==> src/rtl/card_pkg.sv <==
// card_pkg: shared constants and types for the card dealer.
//   DECK_SIZE/SUIT_SIZE  deck geometry (6-bit so they compare cleanly with indices)
//   suit_e               suit encoding used in bits 5:4 of a card code
//   card_t               7-bit card code {used, suit, value}
//   dealer_state_e       probe FSM states
//   LFSR_TAPS            feedback taps (bits 15,13,12,10) of the 16-bit LFSR
//   fold52/card_encode   candidate wrap and index -> card code
package card_pkg;

  localparam logic [5:0]  DECK_SIZE = 6'd52;
  localparam logic [5:0]  DECK_LAST = 6'd51;
  localparam logic [5:0]  SUIT_SIZE = 6'd13;
  localparam logic [15:0] LFSR_TAPS = 16'hB400;

  typedef enum logic [1:0] {SPADE = 2'b00, HEART = 2'b01, DIAMOND = 2'b10, CLUB = 2'b11} suit_e;

  typedef struct packed {
    logic       used;
    suit_e      suit;
    logic [3:0] value;
  } card_t;

  typedef enum logic [1:0] {ST_IDLE = 2'd0, ST_PROBE = 2'd1, ST_DONE = 2'd2} dealer_state_e;

  // Random 6-bit value into 0..51; values 52..63 fold onto 0..11.
  function automatic logic [5:0] fold52(input logic [5:0] v);
    return (v >= DECK_SIZE) ? v - DECK_SIZE : v;
  endfunction

  // Deck index -> card code. Suit/rank found by range compare instead of a divider.
  function automatic card_t card_encode(input logic [5:0] idx);
    card_t      c;
    logic [5:0] rank;
    c.used = 1'b1;
    if (idx < SUIT_SIZE) begin
      c.suit = SPADE;   rank = idx;
    end else if (idx < 6'd26) begin
      c.suit = HEART;   rank = idx - SUIT_SIZE;
    end else if (idx < 6'd39) begin
      c.suit = DIAMOND; rank = idx - 6'd26;
    end else begin
      c.suit = CLUB;    rank = idx - 6'd39;
    end
    if (rank == 6'd0)      c.value = 4'd11;  // ace
    else if (rank >= 6'd9) c.value = 4'd10;  // 10, J, Q, K
    else                   c.value = rank[3:0] + 4'd1;
    return c;
  endfunction

endpackage

==> src/rtl/card_dealer_if.sv <==
// card_dealer_if: game-FSM <-> dealer bundle.
//   master (game FSM): drives shuffle/seed/draw_req, receives card results.
//   slave  (dealer)  : the reverse.
interface card_dealer_if;
  logic        shuffle;
  logic [15:0] seed;
  logic        draw_req;
  logic        draw_ready;
  logic        card_valid;
  logic [5:0]  card_idx;
  logic [6:0]  card_code;
  logic [5:0]  cards_left;
  logic        draw_err;

  modport master (output shuffle, seed, draw_req,
                  input  draw_ready, card_valid, card_idx, card_code, cards_left, draw_err);
  modport slave  (input  shuffle, seed, draw_req,
                  output draw_ready, card_valid, card_idx, card_code, cards_left, draw_err);
endinterface

==> src/rtl/card_lfsr.sv <==
// card_lfsr: 16-bit Fibonacci LFSR, shifts left every cycle.
//   clk, rst  clock, synchronous active-high reset (loads SEED_DEFAULT)
//   load      reload from seed this cycle (seed 0 replaced by 1)
//   seed      load value
//   rnd       low 6 bits of the current state, used as the draw candidate
module card_lfsr
  import card_pkg::*;
#(
  parameter logic [15:0] SEED_DEFAULT = 16'h0001
) (
  input  logic        clk,
  input  logic        rst,
  input  logic        load,
  input  logic [15:0] seed,
  output logic [5:0]  rnd
);

  // A zero state would lock up the register, so both load paths avoid it.
  localparam logic [15:0] RST_VAL = (SEED_DEFAULT == 16'h0) ? 16'h0001 : SEED_DEFAULT;

  logic [15:0] lfsr_q, lfsr_d;

  always_comb begin
    lfsr_d = {lfsr_q[14:0], ^(lfsr_q & LFSR_TAPS)};
    if (load) lfsr_d = (seed == 16'h0) ? 16'h0001 : seed;
  end

  always_ff @(posedge clk) begin
    if (rst) lfsr_q <= RST_VAL;
    else     lfsr_q <= lfsr_d;
  end

  assign rnd = lfsr_q[5:0];

endmodule

==> src/rtl/card_dealer.sv <==
// card_dealer: deals never-repeated cards from a 52-card deck.
//   clk, rst  clock, synchronous active-high reset
//   bus       card_dealer_if.slave: shuffle/seed/draw_req in;
//             draw_ready, card_valid, card_idx, card_code, cards_left, draw_err out
// A draw registers an LFSR-derived candidate, then PROBE walks forward
// (wrapping 51->0) until an unused card is found; DONE pulses card_valid.
// Build option DEALER_AUTO_RESHUFFLE_EN: a draw on an empty deck silently
// refills it and deals; without it the draw is rejected with a draw_err pulse.
module card_dealer
  import card_pkg::*;
#(
  parameter logic [15:0] SEED_DEFAULT = 16'h0001
) (
  input logic          clk,
  input logic          rst,
  card_dealer_if.slave bus
);

  dealer_state_e state_q, state_d;
  logic [51:0]   used_q,  used_d;
  logic [5:0]    left_q,  left_d;
  logic [5:0]    cand_q,  cand_d;
  logic [5:0]    idx_q,   idx_d;
  card_t         code_q,  code_d;
  logic          err_q,   err_d;
  logic [5:0]    rnd;
  logic          accept;

  card_lfsr #(.SEED_DEFAULT(SEED_DEFAULT)) u_lfsr (
    .clk  (clk),
    .rst  (rst),
    .load (bus.shuffle),
    .seed (bus.seed),
    .rnd  (rnd)
  );

  assign bus.draw_ready = (state_q == ST_IDLE) && !bus.shuffle;
  assign accept         = bus.draw_req && bus.draw_ready;

  always_comb begin
    state_d = state_q;
    used_d  = used_q;
    left_d  = left_q;
    cand_d  = cand_q;
    idx_d   = idx_q;
    code_d  = code_q;
    err_d   = 1'b0;

    case (state_q)
      ST_IDLE: begin
        if (accept) begin
          if (left_q != 6'd0) begin
            cand_d  = fold52(rnd);
            state_d = ST_PROBE;
          end else begin
`ifdef DEALER_AUTO_RESHUFFLE_EN
            // Refill without touching the LFSR, then deal as usual.
            used_d  = '0;
            left_d  = DECK_SIZE;
            cand_d  = fold52(rnd);
            state_d = ST_PROBE;
`else
            err_d   = 1'b1;
`endif
          end
        end
      end
      ST_PROBE: begin
        if (!used_q[cand_q]) begin
          used_d[cand_q] = 1'b1;
          left_d         = left_q - 6'd1;
          idx_d          = cand_q;
          code_d         = card_encode(cand_q);
          state_d        = ST_DONE;
        end else begin
          cand_d = (cand_q == DECK_LAST) ? 6'd0 : cand_q + 6'd1;
        end
      end
      ST_DONE: state_d = ST_IDLE;
      default: state_d = ST_IDLE;
    endcase

    // Shuffle overrides everything; an in-flight draw is dropped and the
    // last dealt card stays visible.
    if (bus.shuffle) begin
      state_d = ST_IDLE;
      used_d  = '0;
      left_d  = DECK_SIZE;
      idx_d   = idx_q;
      code_d  = code_q;
      err_d   = 1'b0;
    end
  end

  always_ff @(posedge clk) begin
    if (rst) begin
      state_q <= ST_IDLE;
      used_q  <= '0;
      left_q  <= DECK_SIZE;
      cand_q  <= '0;
      idx_q   <= '0;
      code_q  <= '0;
      err_q   <= 1'b0;
    end else begin
      state_q <= state_d;
      used_q  <= used_d;
      left_q  <= left_d;
      cand_q  <= cand_d;
      idx_q   <= idx_d;
      code_q  <= code_d;
      err_q   <= err_d;
    end
  end

  assign bus.card_valid = (state_q == ST_DONE);
  assign bus.card_idx   = idx_q;
  assign bus.card_code  = code_q;
  assign bus.cards_left = left_q;
  assign bus.draw_err   = err_q;

endmodule

==> src/flat_wrapper.sv <==
// flat-port wrapper written by rule: the top's interface ports become plain ports
module card_dealer_flat import card_pkg::*;
#(
  parameter logic [15:0] SEED_DEFAULT = 16'h0001
)
  (clk, rst, bus_shuffle, bus_seed, bus_draw_req, bus_draw_ready, bus_card_valid, bus_card_idx, bus_card_code, bus_cards_left, bus_draw_err);
  card_dealer_if bus_i ();
  input logic clk;
  input logic rst;
  input wire logic [$bits(bus_i.shuffle)-1:0] bus_shuffle;
  input wire logic [$bits(bus_i.seed)-1:0] bus_seed;
  input wire logic [$bits(bus_i.draw_req)-1:0] bus_draw_req;
  output wire logic [$bits(bus_i.draw_ready)-1:0] bus_draw_ready;
  output wire logic [$bits(bus_i.card_valid)-1:0] bus_card_valid;
  output wire logic [$bits(bus_i.card_idx)-1:0] bus_card_idx;
  output wire logic [$bits(bus_i.card_code)-1:0] bus_card_code;
  output wire logic [$bits(bus_i.cards_left)-1:0] bus_cards_left;
  output wire logic [$bits(bus_i.draw_err)-1:0] bus_draw_err;
  assign bus_i.shuffle = bus_shuffle;
  assign bus_i.seed = bus_seed;
  assign bus_i.draw_req = bus_draw_req;
  assign bus_draw_ready = bus_i.draw_ready;
  assign bus_card_valid = bus_i.card_valid;
  assign bus_card_idx = bus_i.card_idx;
  assign bus_card_code = bus_i.card_code;
  assign bus_cards_left = bus_i.cards_left;
  assign bus_draw_err = bus_i.draw_err;
  card_dealer #(.SEED_DEFAULT(SEED_DEFAULT)) u_core (.clk(clk), .rst(rst), .bus(bus_i));
endmodule
==> config.mk <==
export PLATFORM = asap7
export DESIGN_NAME = card_dealer_flat
export DESIGN_NICKNAME = d
export VERILOG_FILES = /design/src/rtl/card_pkg.sv /design/src/rtl/card_dealer_if.sv /design/src/rtl/card_lfsr.sv /design/src/rtl/card_dealer.sv /design/src/flat_wrapper.sv
export SDC_FILE = /design/constraint.sdc
export NUM_CORES = 1
export LEC_CHECK = 0
export BUFFER_PORTS_ARGS = -buffer_cell BUFx2_ASAP7_75t_R
export CAP_MARGIN = 40
export CORE_AREA = 2 2 15.9 16.1
export CORNER = TC
export CTS_CLUSTER_SIZE = 28
export DETAILED_ROUTE_END_ITERATION = 8
export DIE_AREA = 0 0 17.9 18.1
export GPL_TIMING_DRIVEN = 0
export PLACE_DENSITY = 0.69
export SLEW_MARGIN = 0
export SYNTH_ARGS = -nofsm -noshare
export SYNTH_HDL_FRONTEND = slang
export SYNTH_SLANG_ARGS = --single-unit
==> constraint.sdc <==
# times in ps, capacitances in fF
create_clock -name clk -period 402 [get_ports clk]
set_input_delay 100.5 -clock clk [delete_from_list [all_inputs] [get_ports clk]]
set_output_delay 100.5 -clock clk [all_outputs]
set_load 2 [all_outputs]
==> flow_summary.yaml, run 1 <==
floorplanning:
  start_util_pct: 39.0
  core_um2: 190
  dieArea_um2: 324
  ios: 42
  dieWidth_um: 17.9
  die_height_um: 18.1
  fp-row-count: 51
sta:
  final.min_clock_period_ps: 397
  fin_ws_ps: 5.46
  worst_slew_pin_slew_ps: 72.7
  finalClockSkew_ps: 4.82
  finalCritPeriodShare_pct: 98.6
  setup_viol: 0
  final_max_slew_viol_count: 0
  slew_headroom_pct: 77.3
  hold_viol: 0
  setup_tns_ps: 0
  clock.fmax_mhz: 2520
logic_synthesis:
  synth-seq-cells: 96
  synth_cell_type_count: 37
  synth.area.top_cells: "DFFHQNx1 38%, OA211x2 7.5%, AO21x1 5.8%, AO32x1 5.3%, OR3x1 4.4%"
  ys_seq_area_share_pct: 37.7
  netlist_area_um2: 74.2
  yosys_warnings: 1
  syn_inst: 590
  yosysTopAreaCellShare_pct: 37.7
  syn_area_per_cell_um2: 0.126
  synth_nets: 610
  yosysTopAreaCell: "DFFHQNx1"
setup_path:
  r2r_setup_slack_ps: 5
  cp_max_fo: 10
  endpoint_kind: "register"
  setup.worst_path.class: "register to register"
  cp.required_ps: 455
  worstPathArrival_ps: 450
  startpoint_type: "register"
cts:
  cts-root-buf: "BUFx4"
  path_clk_slew_ps: 26
  htreeDepth: 3
  cts_num_sinks: 96
  cts_buffer_depth: 2
  tritoncts: "built"
  clk_latency_ps: 67
  postCtsHoldBufs: 0
  cts_made_buffers: 9
place:
  io_buffers: 41
  place_congestion: 0.590
  hpwlAfterDp_um: 1340
  pre_cts_ws_ps: -9.28
routing:
  drc_errors: 0
  wl_per_cell_um: 2.41
  dr.first_iter.drc_count: 187
  routed_wl_um: 1800
  vias: 5807
  dr.pass1.iters: 6
  via_per_inst: 7.77
  ant_nets: 0
global_routing:
  grt_pass1_vias: 5308
  grt_start_max_net_pins: 14
  grt_pass1_wl_um: 2780
  grt_overflow: 0
  grt_use_total_pct: 6.67
worst_hold_path:
  hp-class: "register to register"
finish:
  fin_nets: 664
  syn2layout_area_growth_pct: 10.5
  nFillCells: 927
  final_util_pct: 43.1
  diodes: 0
  drive_gt1_share_pct: 34.3
pwr:
  leakage_nw: 77.4
  max-vdd-ir-drop_mv: 1.67
  power.density_mw_per_mm2: 6930
  p_total_uw: 568
run:
  cap_violations: 0
run_status:
  status: "finished clean"
==> critical path, cell delays in order (launching register included) <==
cell and delay, ps:
DFFHQNx2 74, INVx2 18, BUFx3 29, OA211x2 41, OR4x1 41, NAND3x1 26
AND5x1 52, AND3x4 39, BUFx3 29, AO32x1 28
==> placed cells by master (no fill, tap or decap), drive strengths merged <==
master | Yosys | routed
BUF | 50 | 105
DFFHQN | 96 | 96
INV | 68 | 68
AO21 | 50 | 50
OA211 | 48 | 48
OR3 | 37 | 37
NAND2 | 36 | 36
AO32 | 34 | 34
AND2 | 28 | 28
AOI21 | 26 | 26
AND3 | 25 | 25
NOR2 | 16 | 16
OA21 | 16 | 16
OR4 | 11 | 11
AO22 | 7 | 7
XNOR2 | 7 | 7
AND4 | 7 | 7
OR2 | 6 | 6
AO221 | 6 | 6
AOI211 | 4 | 4
AOI221 | 3 | 3
OAI21 | 2 | 2
OR5 | 2 | 2
NAND3 | 1 | 1
AND5 | 1 | 1
XOR2 | 1 | 1
AOI22 | 1 | 1
OA222 | 1 | 1
==> per-layer routing <==
layer  up-vias  GRT usage [%]  wire [µm]  share of wire [%]
M7           -              0          0                  0
M1        2214              -          -                  -
M6           0              0          0                  0
M5           0           2.46         81                4.5
M4          61           1.79        189                 10
M3         442           13.4        863                 48
M2        3090           14.7        668                 37
==> repair_timing <==
| action | 4_1_cts | 5_1_grt |
|---|---|---|
| resized for setup | 2 | 7 |
| setup buffers | 0 | 2 |
| pin swaps | 0 | 2 |
| cloned | 0 | 0 |
| setup endpoints to repair | 30 | 33 |
==> sequential cells by signal, indices dropped and copies added, names as in the netlist <==
name,cells
u_core.used_q,52
u_core.u_lfsr.lfsr_q,16
u_core.bus.card_code,7
u_core.bus.card_idx,6
u_core.bus.cards_left,6
u_core.cand_q,6
u_core.state_q,2
u_core.bus.draw_err,1
==> through the flow <==
stage | hold WS, ps | instances | cell area (µm²)
after floorplan | 50.7 | 590 | 74.2
after global placement | 52.0 | 733 | 80.2
after detailed placement | 52.4 | 733 | 80.2
after CTS | 52.2 | 745 | 81.6
after global routing | 52.8 | 747 | 82.0
final | 51.7 | 747 | 82.0
==> report_power, final <==
| part | internal [mW] | leakage (nW) | switching [mW] |
|---|---|---|---|
| Sequential | 0.288 | 21.2 | 0.00560 |
| Clock | 0.0659 | 1.82 | 0.0871 |
| Combinational | 0.0548 | 54.3 | 0.0663 |
| Total | 0.409 | 77.4 | 0.159 |
==> cells by family after synthesis <==
kind of cell           count (synthesis)  synth area share, %
buffers and inverters                118                 9.51
AND/OR/NAND/NOR                      170                 21.0
AO/OA/AOI/OAI                        198                 30.0
XOR/XNOR                               8                 1.73
flip-flops                            96                 37.7
==> synth_stat cells <==
library cell	number
DFFHQNx1	96
INVx1	67
AO21x1	49
OA211x2	48
BUFx2	37
OR3x1	37
AO32x1	34
NAND2x1	34
AND2x2	27
AOI21x1	26
AND3x1	24
NOR2x1	16
OA21x2	16
OR4x1	11
BUFx3	8
AO22x1	7
XNOR2x2	7
AND4x1	6
AO221x1	6
OR2x2	6
AOI211x1	4
AOI221x1	3
BUFx6f	3
BUFx4f	2
NAND2x2	2
OAI21x1	2
OR5x1	2
AND2x4	1
AND3x4	1
AND4x2	1
AND5x1	1
AO21x2	1
AOI22x1	1
INVx2	1
NAND3x1	1
OA222x2	1
XOR2x2	1
==> cell type report <==
| class | count | area, µm² | area share (%) |
|---|---|---|---|
| timing repair buffer | 43 | 3.16 | 3.86 |
| buffer | 50 | 4.21 | 5.14 |
| sequential | 96 | 28.0 | 34.2 |
| inverter | 68 | 2.99 | 3.65 |
| clock buffer | 12 | 1.44 | 1.76 |
| tap | 102 | 2.97 | 3.63 |
| multi-input combinational | 376 | 39.2 | 47.8 |
==> worst paths after layout <==
check | from | end | depth (start not counted)
worst min register to register | u_core.used_q[5] | u_core.used_q[5] | 1
worst min-delay path | u_core.used_q[5] | u_core.used_q[5] | 1
worst max register to register | u_core.cand_q[0] | u_core.used_q[51] | 9
worst max-delay path | u_core.cand_q[0] | u_core.used_q[51] | 9
Power figures use the tool's default switching activity.
==> run 2: changes to the inputs <==
--- a/config.mk
+++ b/config.mk
@@ -7,13 +7,13 @@
 export LEC_CHECK = 0
 export BUFFER_PORTS_ARGS = -buffer_cell BUFx2_ASAP7_75t_R
 export CAP_MARGIN = 40
-export CORE_AREA = 2 2 15.9 16.1
+export CORE_AREA = 2 2 13.8 14
 export CORNER = TC
 export CTS_CLUSTER_SIZE = 28
 export DETAILED_ROUTE_END_ITERATION = 8
-export DIE_AREA = 0 0 17.9 18.1
+export DIE_AREA = 0 0 15.8 16
 export GPL_TIMING_DRIVEN = 0
-export PLACE_DENSITY = 0.69
+export PLACE_DENSITY = 0.86
 export SLEW_MARGIN = 0
 export SYNTH_ARGS = -nofsm -noshare
 export SYNTH_HDL_FRONTEND = slang
==> run 2 against run 1 <==
Net effect: cell area grew 0.52%; first-iteration DRC count grew 9.1%; sequential share of layout area shrank 0.18 points.
==> flow_summary.yaml, run 2 (synthesis gave the netlist of run 1 again) <==
run_status:
  status: "finished clean"
setup_path:
  cp_max_fo: 9
  endpoint_kind: "register"
  r2r_setup_slack_ps: 7
  max_stage_delay_ps: 69
  cp_slowest_cell: "DFFHQNx1"
  reg2reg_from: "u_core.cand_q[1]"
  startpoint_type: "register"
  critPathTopFamily: "compound AO/OA/AOI/OAI gates"
  setup.worst_path.class: "register to register"
  r2r_end: "u_core.cand_q[5]"
  cp.required_ps: 467
  r2r_cells: 11
  timing.critical_path.buf_inv: 3
  crit_chain: "BUFx6f, BUFx6f, AND2x2, AO21x1, OA211x2, OR3x1, OA211x2, BUFx6f, AO21x2, AO221x1, OA211x2"
  worstPathArrival_ps: 460
routing:
  wl_per_cell_um: 2.33
  ant_nets: 0
  drc_errors: 0
  dr.first_iter.drc_count: 204
  routed_wl_um: 1720
  via_per_inst: 8.06
  dr.pass1.iters: 4
  vias: 5948
cts:
  cts_made_buffers: 9
  postCtsHoldBufs: 0
  cts-root-buf: "BUFx4"
  cts_buffer_depth: 2
  path_clk_slew_ps: 28
  tritoncts: "built"
  cts_num_sinks: 96
  clk_latency_ps: 68
  htreeDepth: 3
finish:
  finalNonFillerCells: 738
  largest_reg_flops: 52
  drive_gt1_share_pct: 34.8
  syn2layout_area_growth_pct: 11.0
  largest_register: "u_core.used_q"
  seqCellArea_um2: 28.0
  multiInputGateArea_um2: 39.2
  final_common_cell: "DFFHQNx1"
  diodes: 0
  layout_common_cells: "95 x DFFHQNx1, 77 x BUFx2, 67 x INVx1, 49 x AO21x1, 48 x OA211x2"
  fin_nets: 667
  nFillCells: 726
place:
  hpwlAfterDp_um: 1280
  dp.cells: 717
  io_buffers: 41
  pre_cts_ws_ps: -5.07
  place_congestion: 0.617
sta:
  finalClockSkew_ps: 5.91
  final.min_clock_period_ps: 395
  setup_viol: 0
  finalCritPeriodShare_pct: 98.2
  slew_headroom_pct: 77.3
  hold_viol: 0
  fin_ws_ps: 7.25
  setup_tns_ps: 0
  clock.fmax_mhz: 2530
  rsz0062_at_grt: "false"
  worst_slew_pin_slew_ps: 72.8
  final_max_slew_viol_count: 0
pwr:
  p_total_uw: 587
  max-vdd-ir-drop_mv: 2.95
  leakage_nw: 78.4
  power.density_mw_per_mm2: 7120
floorplanning:
  fp-row-count: 43
  ios: 42
  dieWidth_um: 15.8
  start_util_pct: 54.5
  core_um2: 136
  dieArea_um2: 253
  die_height_um: 16
global_routing:
  grt_use_total_pct: 8.10
  grt_overflow: 0
  grt_start_max_net_pins: 17
  grt_pass1_vias: 5426
  grt_pass1_wl_um: 2710
run:
  cap_violations: 0
worst_hold_path:
  hp-class: "primary input to register"
  min_path_cells: 2
  hold_start: "rst"
  whs_endpoint: "u_core.bus.card_code[3]"
## run 2: repair_timing
item / in CTS / in global routing
pin swaps: 0 / 2
endpoints found under the setup margin: 28 / 34
resized for setup: 2 / 6
cloned: 0 / 0
setup buffers: 2 / 3
## run 2: final cells by class
class	instances	area share (%)
repair buffers	46	4.23
plain buffers	50	5.11
well taps	86	3.04
multi-input cells	376	47.5
inverters	68	3.63
clock inverters	4	0.761
clock buffers	12	1.70
flip-flops and latches	96	34.0
## run 2: metrics by stage
step	hold WS, ps	utilization, %	instance area [µm²]
after floorplan	50.7	-	74.2
after global routing	49.7	60.6	82.4
after global placement	51.9	58.6	79.7
after detailed placement	52.9	58.6	79.7
final	50.7	60.6	82.4
after CTS	51.2	60.2	81.9
## run 2: routing by layer
layer / routed length, µm / up-vias / global-route usage (%)
M7: 9 / - / 0.377
M6: 2 / 4 / 0
M5: 54 / 9 / 2.19
M4: 261 / 72 / 2.74
M3: 839 / 564 / 16.3
M2: 550 / 3075 / 17.8
M1: - / 2224 / -
## run 2: worst max-delay path by stage
stage                      from           endpoint  slack (ps)  depth (start not counted)
2_1_floorplan  u_core.cand_q[0]  u_core.used_q[51]          31                          9
3_3_place_gp   u_core.cand_q[1]  u_core.used_q[31]          -3                         10
3_5_place_dp   u_core.cand_q[1]  u_core.used_q[31]          -5                         10
4_1_cts        u_core.cand_q[1]  u_core.used_q[31]           5                         10
5_1_grt        u_core.cand_q[1]  u_core.used_q[47]         0.2                         10
6_report       u_core.cand_q[1]   u_core.cand_q[5]           7                         11
## run 2: report_power, final
| group | total, mW | switching (mW) | internal [mW] |
|---|---|---|---|
| Sequential | 0.293 | 0.00525 | 0.288 |
| Combinational | 0.123 | 0.0664 | 0.0561 |
| Clock | 0.171 | 0.101 | 0.0702 |
| Total | 0.587 | 0.173 | 0.414 |
==> run 3: changes to the inputs <==
--- a/config.mk
+++ b/config.mk
@@ -7,11 +7,11 @@
 export LEC_CHECK = 0
 export BUFFER_PORTS_ARGS = -buffer_cell BUFx2_ASAP7_75t_R
 export CAP_MARGIN = 40
-export CORE_AREA = 2 2 13.8 14
+export CORE_AREA = 1 1 12.8 13
 export CORNER = TC
 export CTS_CLUSTER_SIZE = 28
 export DETAILED_ROUTE_END_ITERATION = 8
-export DIE_AREA = 0 0 15.8 16
+export DIE_AREA = 0 0 13.8 14
 export GPL_TIMING_DRIVEN = 0
 export PLACE_DENSITY = 0.86
 export SLEW_MARGIN = 0
==> run 3 against run 2 <==
Net effect: via count is 0.10% higher; clock skew decreased by 0.45 ps; critical path depth did not move; hold slack improved by 1.0 ps; non-clock buffer count up 3; cell area increased by 0.69%; clock power increased by 18%; register-to-register slack got worse by 7 ps; clock-buffer cell count up 1; cell count grew 0.54%; maximum frequency shrank 1.7%; sequential power about the same; largest power group unchanged.
==> flow_summary.yaml, run 3 (synthesis gave the netlist of run 1 again) <==
run_status:
  status: "finished clean"
sta:
  final_max_slew_viol_count: 0
  clock.fmax_mhz: 2490
  rsz0062_at_grt: "true"
  slew_headroom_pct: 76.8
  finalClockSkew_ps: 5.46
  worst_slew_pin_slew_ps: 74.3
  setup_viol: 0
  hold_viol: 0
  final.min_clock_period_ps: 401
  finalCritPeriodShare_pct: 99.8
global_routing:
  grt_start_max_net_pins: 16
  grt_pass1_vias: 5458
  grt_pass1_wl_um: 2590
  grt_use_total_pct: 10.4
  grt_overflow: 0
routing:
  via_per_inst: 8.02
  dr.first_iter.drc_count: 198
  routed_wl_um: 1680
  dr.pass1.iters: 4
  wl_per_cell_um: 2.26
  ant_nets: 0
  vias: 5954
  drc_errors: 0
cts:
  cts-root-buf: "BUFx4"
  path_clk_slew_ps: 27
  cts_num_sinks: 96
  clk_latency_ps: 68
  postCtsHoldBufs: 0
  htreeDepth: 3
  cts_made_buffers: 9
  cts_buffer_depth: 2
  tritoncts: "built"
finish:
  diodes: 0
  drive_gt1_share_pct: 35.0
  nFillCells: 661
  fin_nets: 670
  finish.instance_area_um2: 83.0
  final_common_cell: "DFFHQNx1"
  layout_common_cells: "95 x DFFHQNx1, 77 x BUFx2, 67 x INVx1, 49 x AO21x1, 48 x OA211x2"
  largest_reg_flops: 52
  syn2layout_area_growth_pct: 11.8
  largest_register: "u_core.used_q"
pwr:
  p_total_uw: 619
  leakage_nw: 80.0
  power.density_mw_per_mm2: 7460
  max-vdd-ir-drop_mv: 2.42
place:
  dpl-instance-area_um2: 79.8
  place_congestion: 0.597
  io_buffers: 41
  hpwlAfterDp_um: 1230
floorplanning:
  core_um2: 140
  ios: 42
  fp-row-count: 44
  die_height_um: 14
  dieWidth_um: 13.8
  dieArea_um2: 193
  start_util_pct: 53.1
setup_path:
  cp.required_ps: 467
  worstPathArrival_ps: 466
  cp_max_fo: 9
  cp_slowest_cell: "DFFHQNx1"
  startpoint_type: "register"
  max_stage_delay_ps: 71
  cp_common_cell: "OA211x2"
  crit_chain: "BUFx6f, BUFx3, AND2x2, AO21x1, OA211x2, OR3x1, OA211x2, BUFx6f, AO21x2, AO221x1, OA211x2"
  critPathTopFamily: "compound AO/OA/AOI/OAI gates"
  setup.worst_path.class: "register to register"
  endpoint_kind: "register"
  timing.critical_path.buf_inv: 3
worst_hold_path:
  hp-class: "register to register"
run:
  cap_violations: 0
## run 3: cell count changes in the layout (fill, tap and decap cells not counted), sizes merged
cell     previous run  this run
CKINVDC             1         0
INV                71        70
BUF               108       112
## run 3: layer usage
layer	vias up	track usage, %	wire length, µm
M7	-	0	0
M6	0	0	0
M5	2	3.12	60
M4	82	2.83	207
M3	483	22.2	862
M2	3158	22.1	549
M1	2229	-	-
## run 3: worst reg2reg max path, stage delays in order, from the launching register on
cell,delay [ps]
DFFHQNx1,71
BUFx6f,31
BUFx3,21
AND2x2,19
AO21x1,21
OA211x2,31
OR3x1,30
OA211x2,39
BUFx6f,25
AO21x2,37
AO221x1,38
OA211x2,36
## run 3: path summary, 6_finish.rpt
check / slack (ps) / cells past startpoint / end / startpoint
max: 0.6 / 11 / u_core.cand_q[5] / u_core.cand_q[1]
min: 52 / 1 / u_core.used_q[0] / u_core.used_q[0]
max reg2reg: 0.6 / 11 / u_core.cand_q[5] / u_core.cand_q[1]
min reg2reg: 52 / 1 / u_core.used_q[0] / u_core.used_q[0]
## run 3: final cells by class
type | count | area, µm² | share of cell area, %
Timing Repair Buffer | 49 | 3.67 | 4.43
Buffer | 50 | 4.32 | 5.20
Inverter | 68 | 2.99 | 3.60
Tap cell | 88 | 2.57 | 3.09
Multi-Input combinational cell | 376 | 39.2 | 47.2
Clock buffer | 13 | 2.07 | 2.50
Sequential cell | 96 | 28.0 | 33.8
Clock inverter | 2 | 0.175 | 0.211
## run 3: through the flow
step	setup slack (ps)	hold slack, ps	util, %	TNS (ps)	std cells
finish	0.619	51.8	59.3	0	742
detailed placement	-15.4	52.4	57.0	-363	719
global route	-4.03	49.1	59.3	-50.6	742
CTS	0.197	50.3	58.7	0	735
global placement	-9.82	52.0	57.0	-224	719
floorplan	30.5	50.7	-	0	590
## run 3: power by group
group,switching (mW),internal [mW]
clock,0.0963,0.105
sequential,0.00529,0.288
combinational,0.0672,0.0568
## run 3: timing repair
| item | CTS | global route |
|---|---|---|
| setup buffers | 1 | 6 |
| pin swaps | 1 | 5 |
| gates resized for setup | 3 | 9 |
| setup endpoints to repair | 45 | 41 |
| cloned | 0 | 1 |
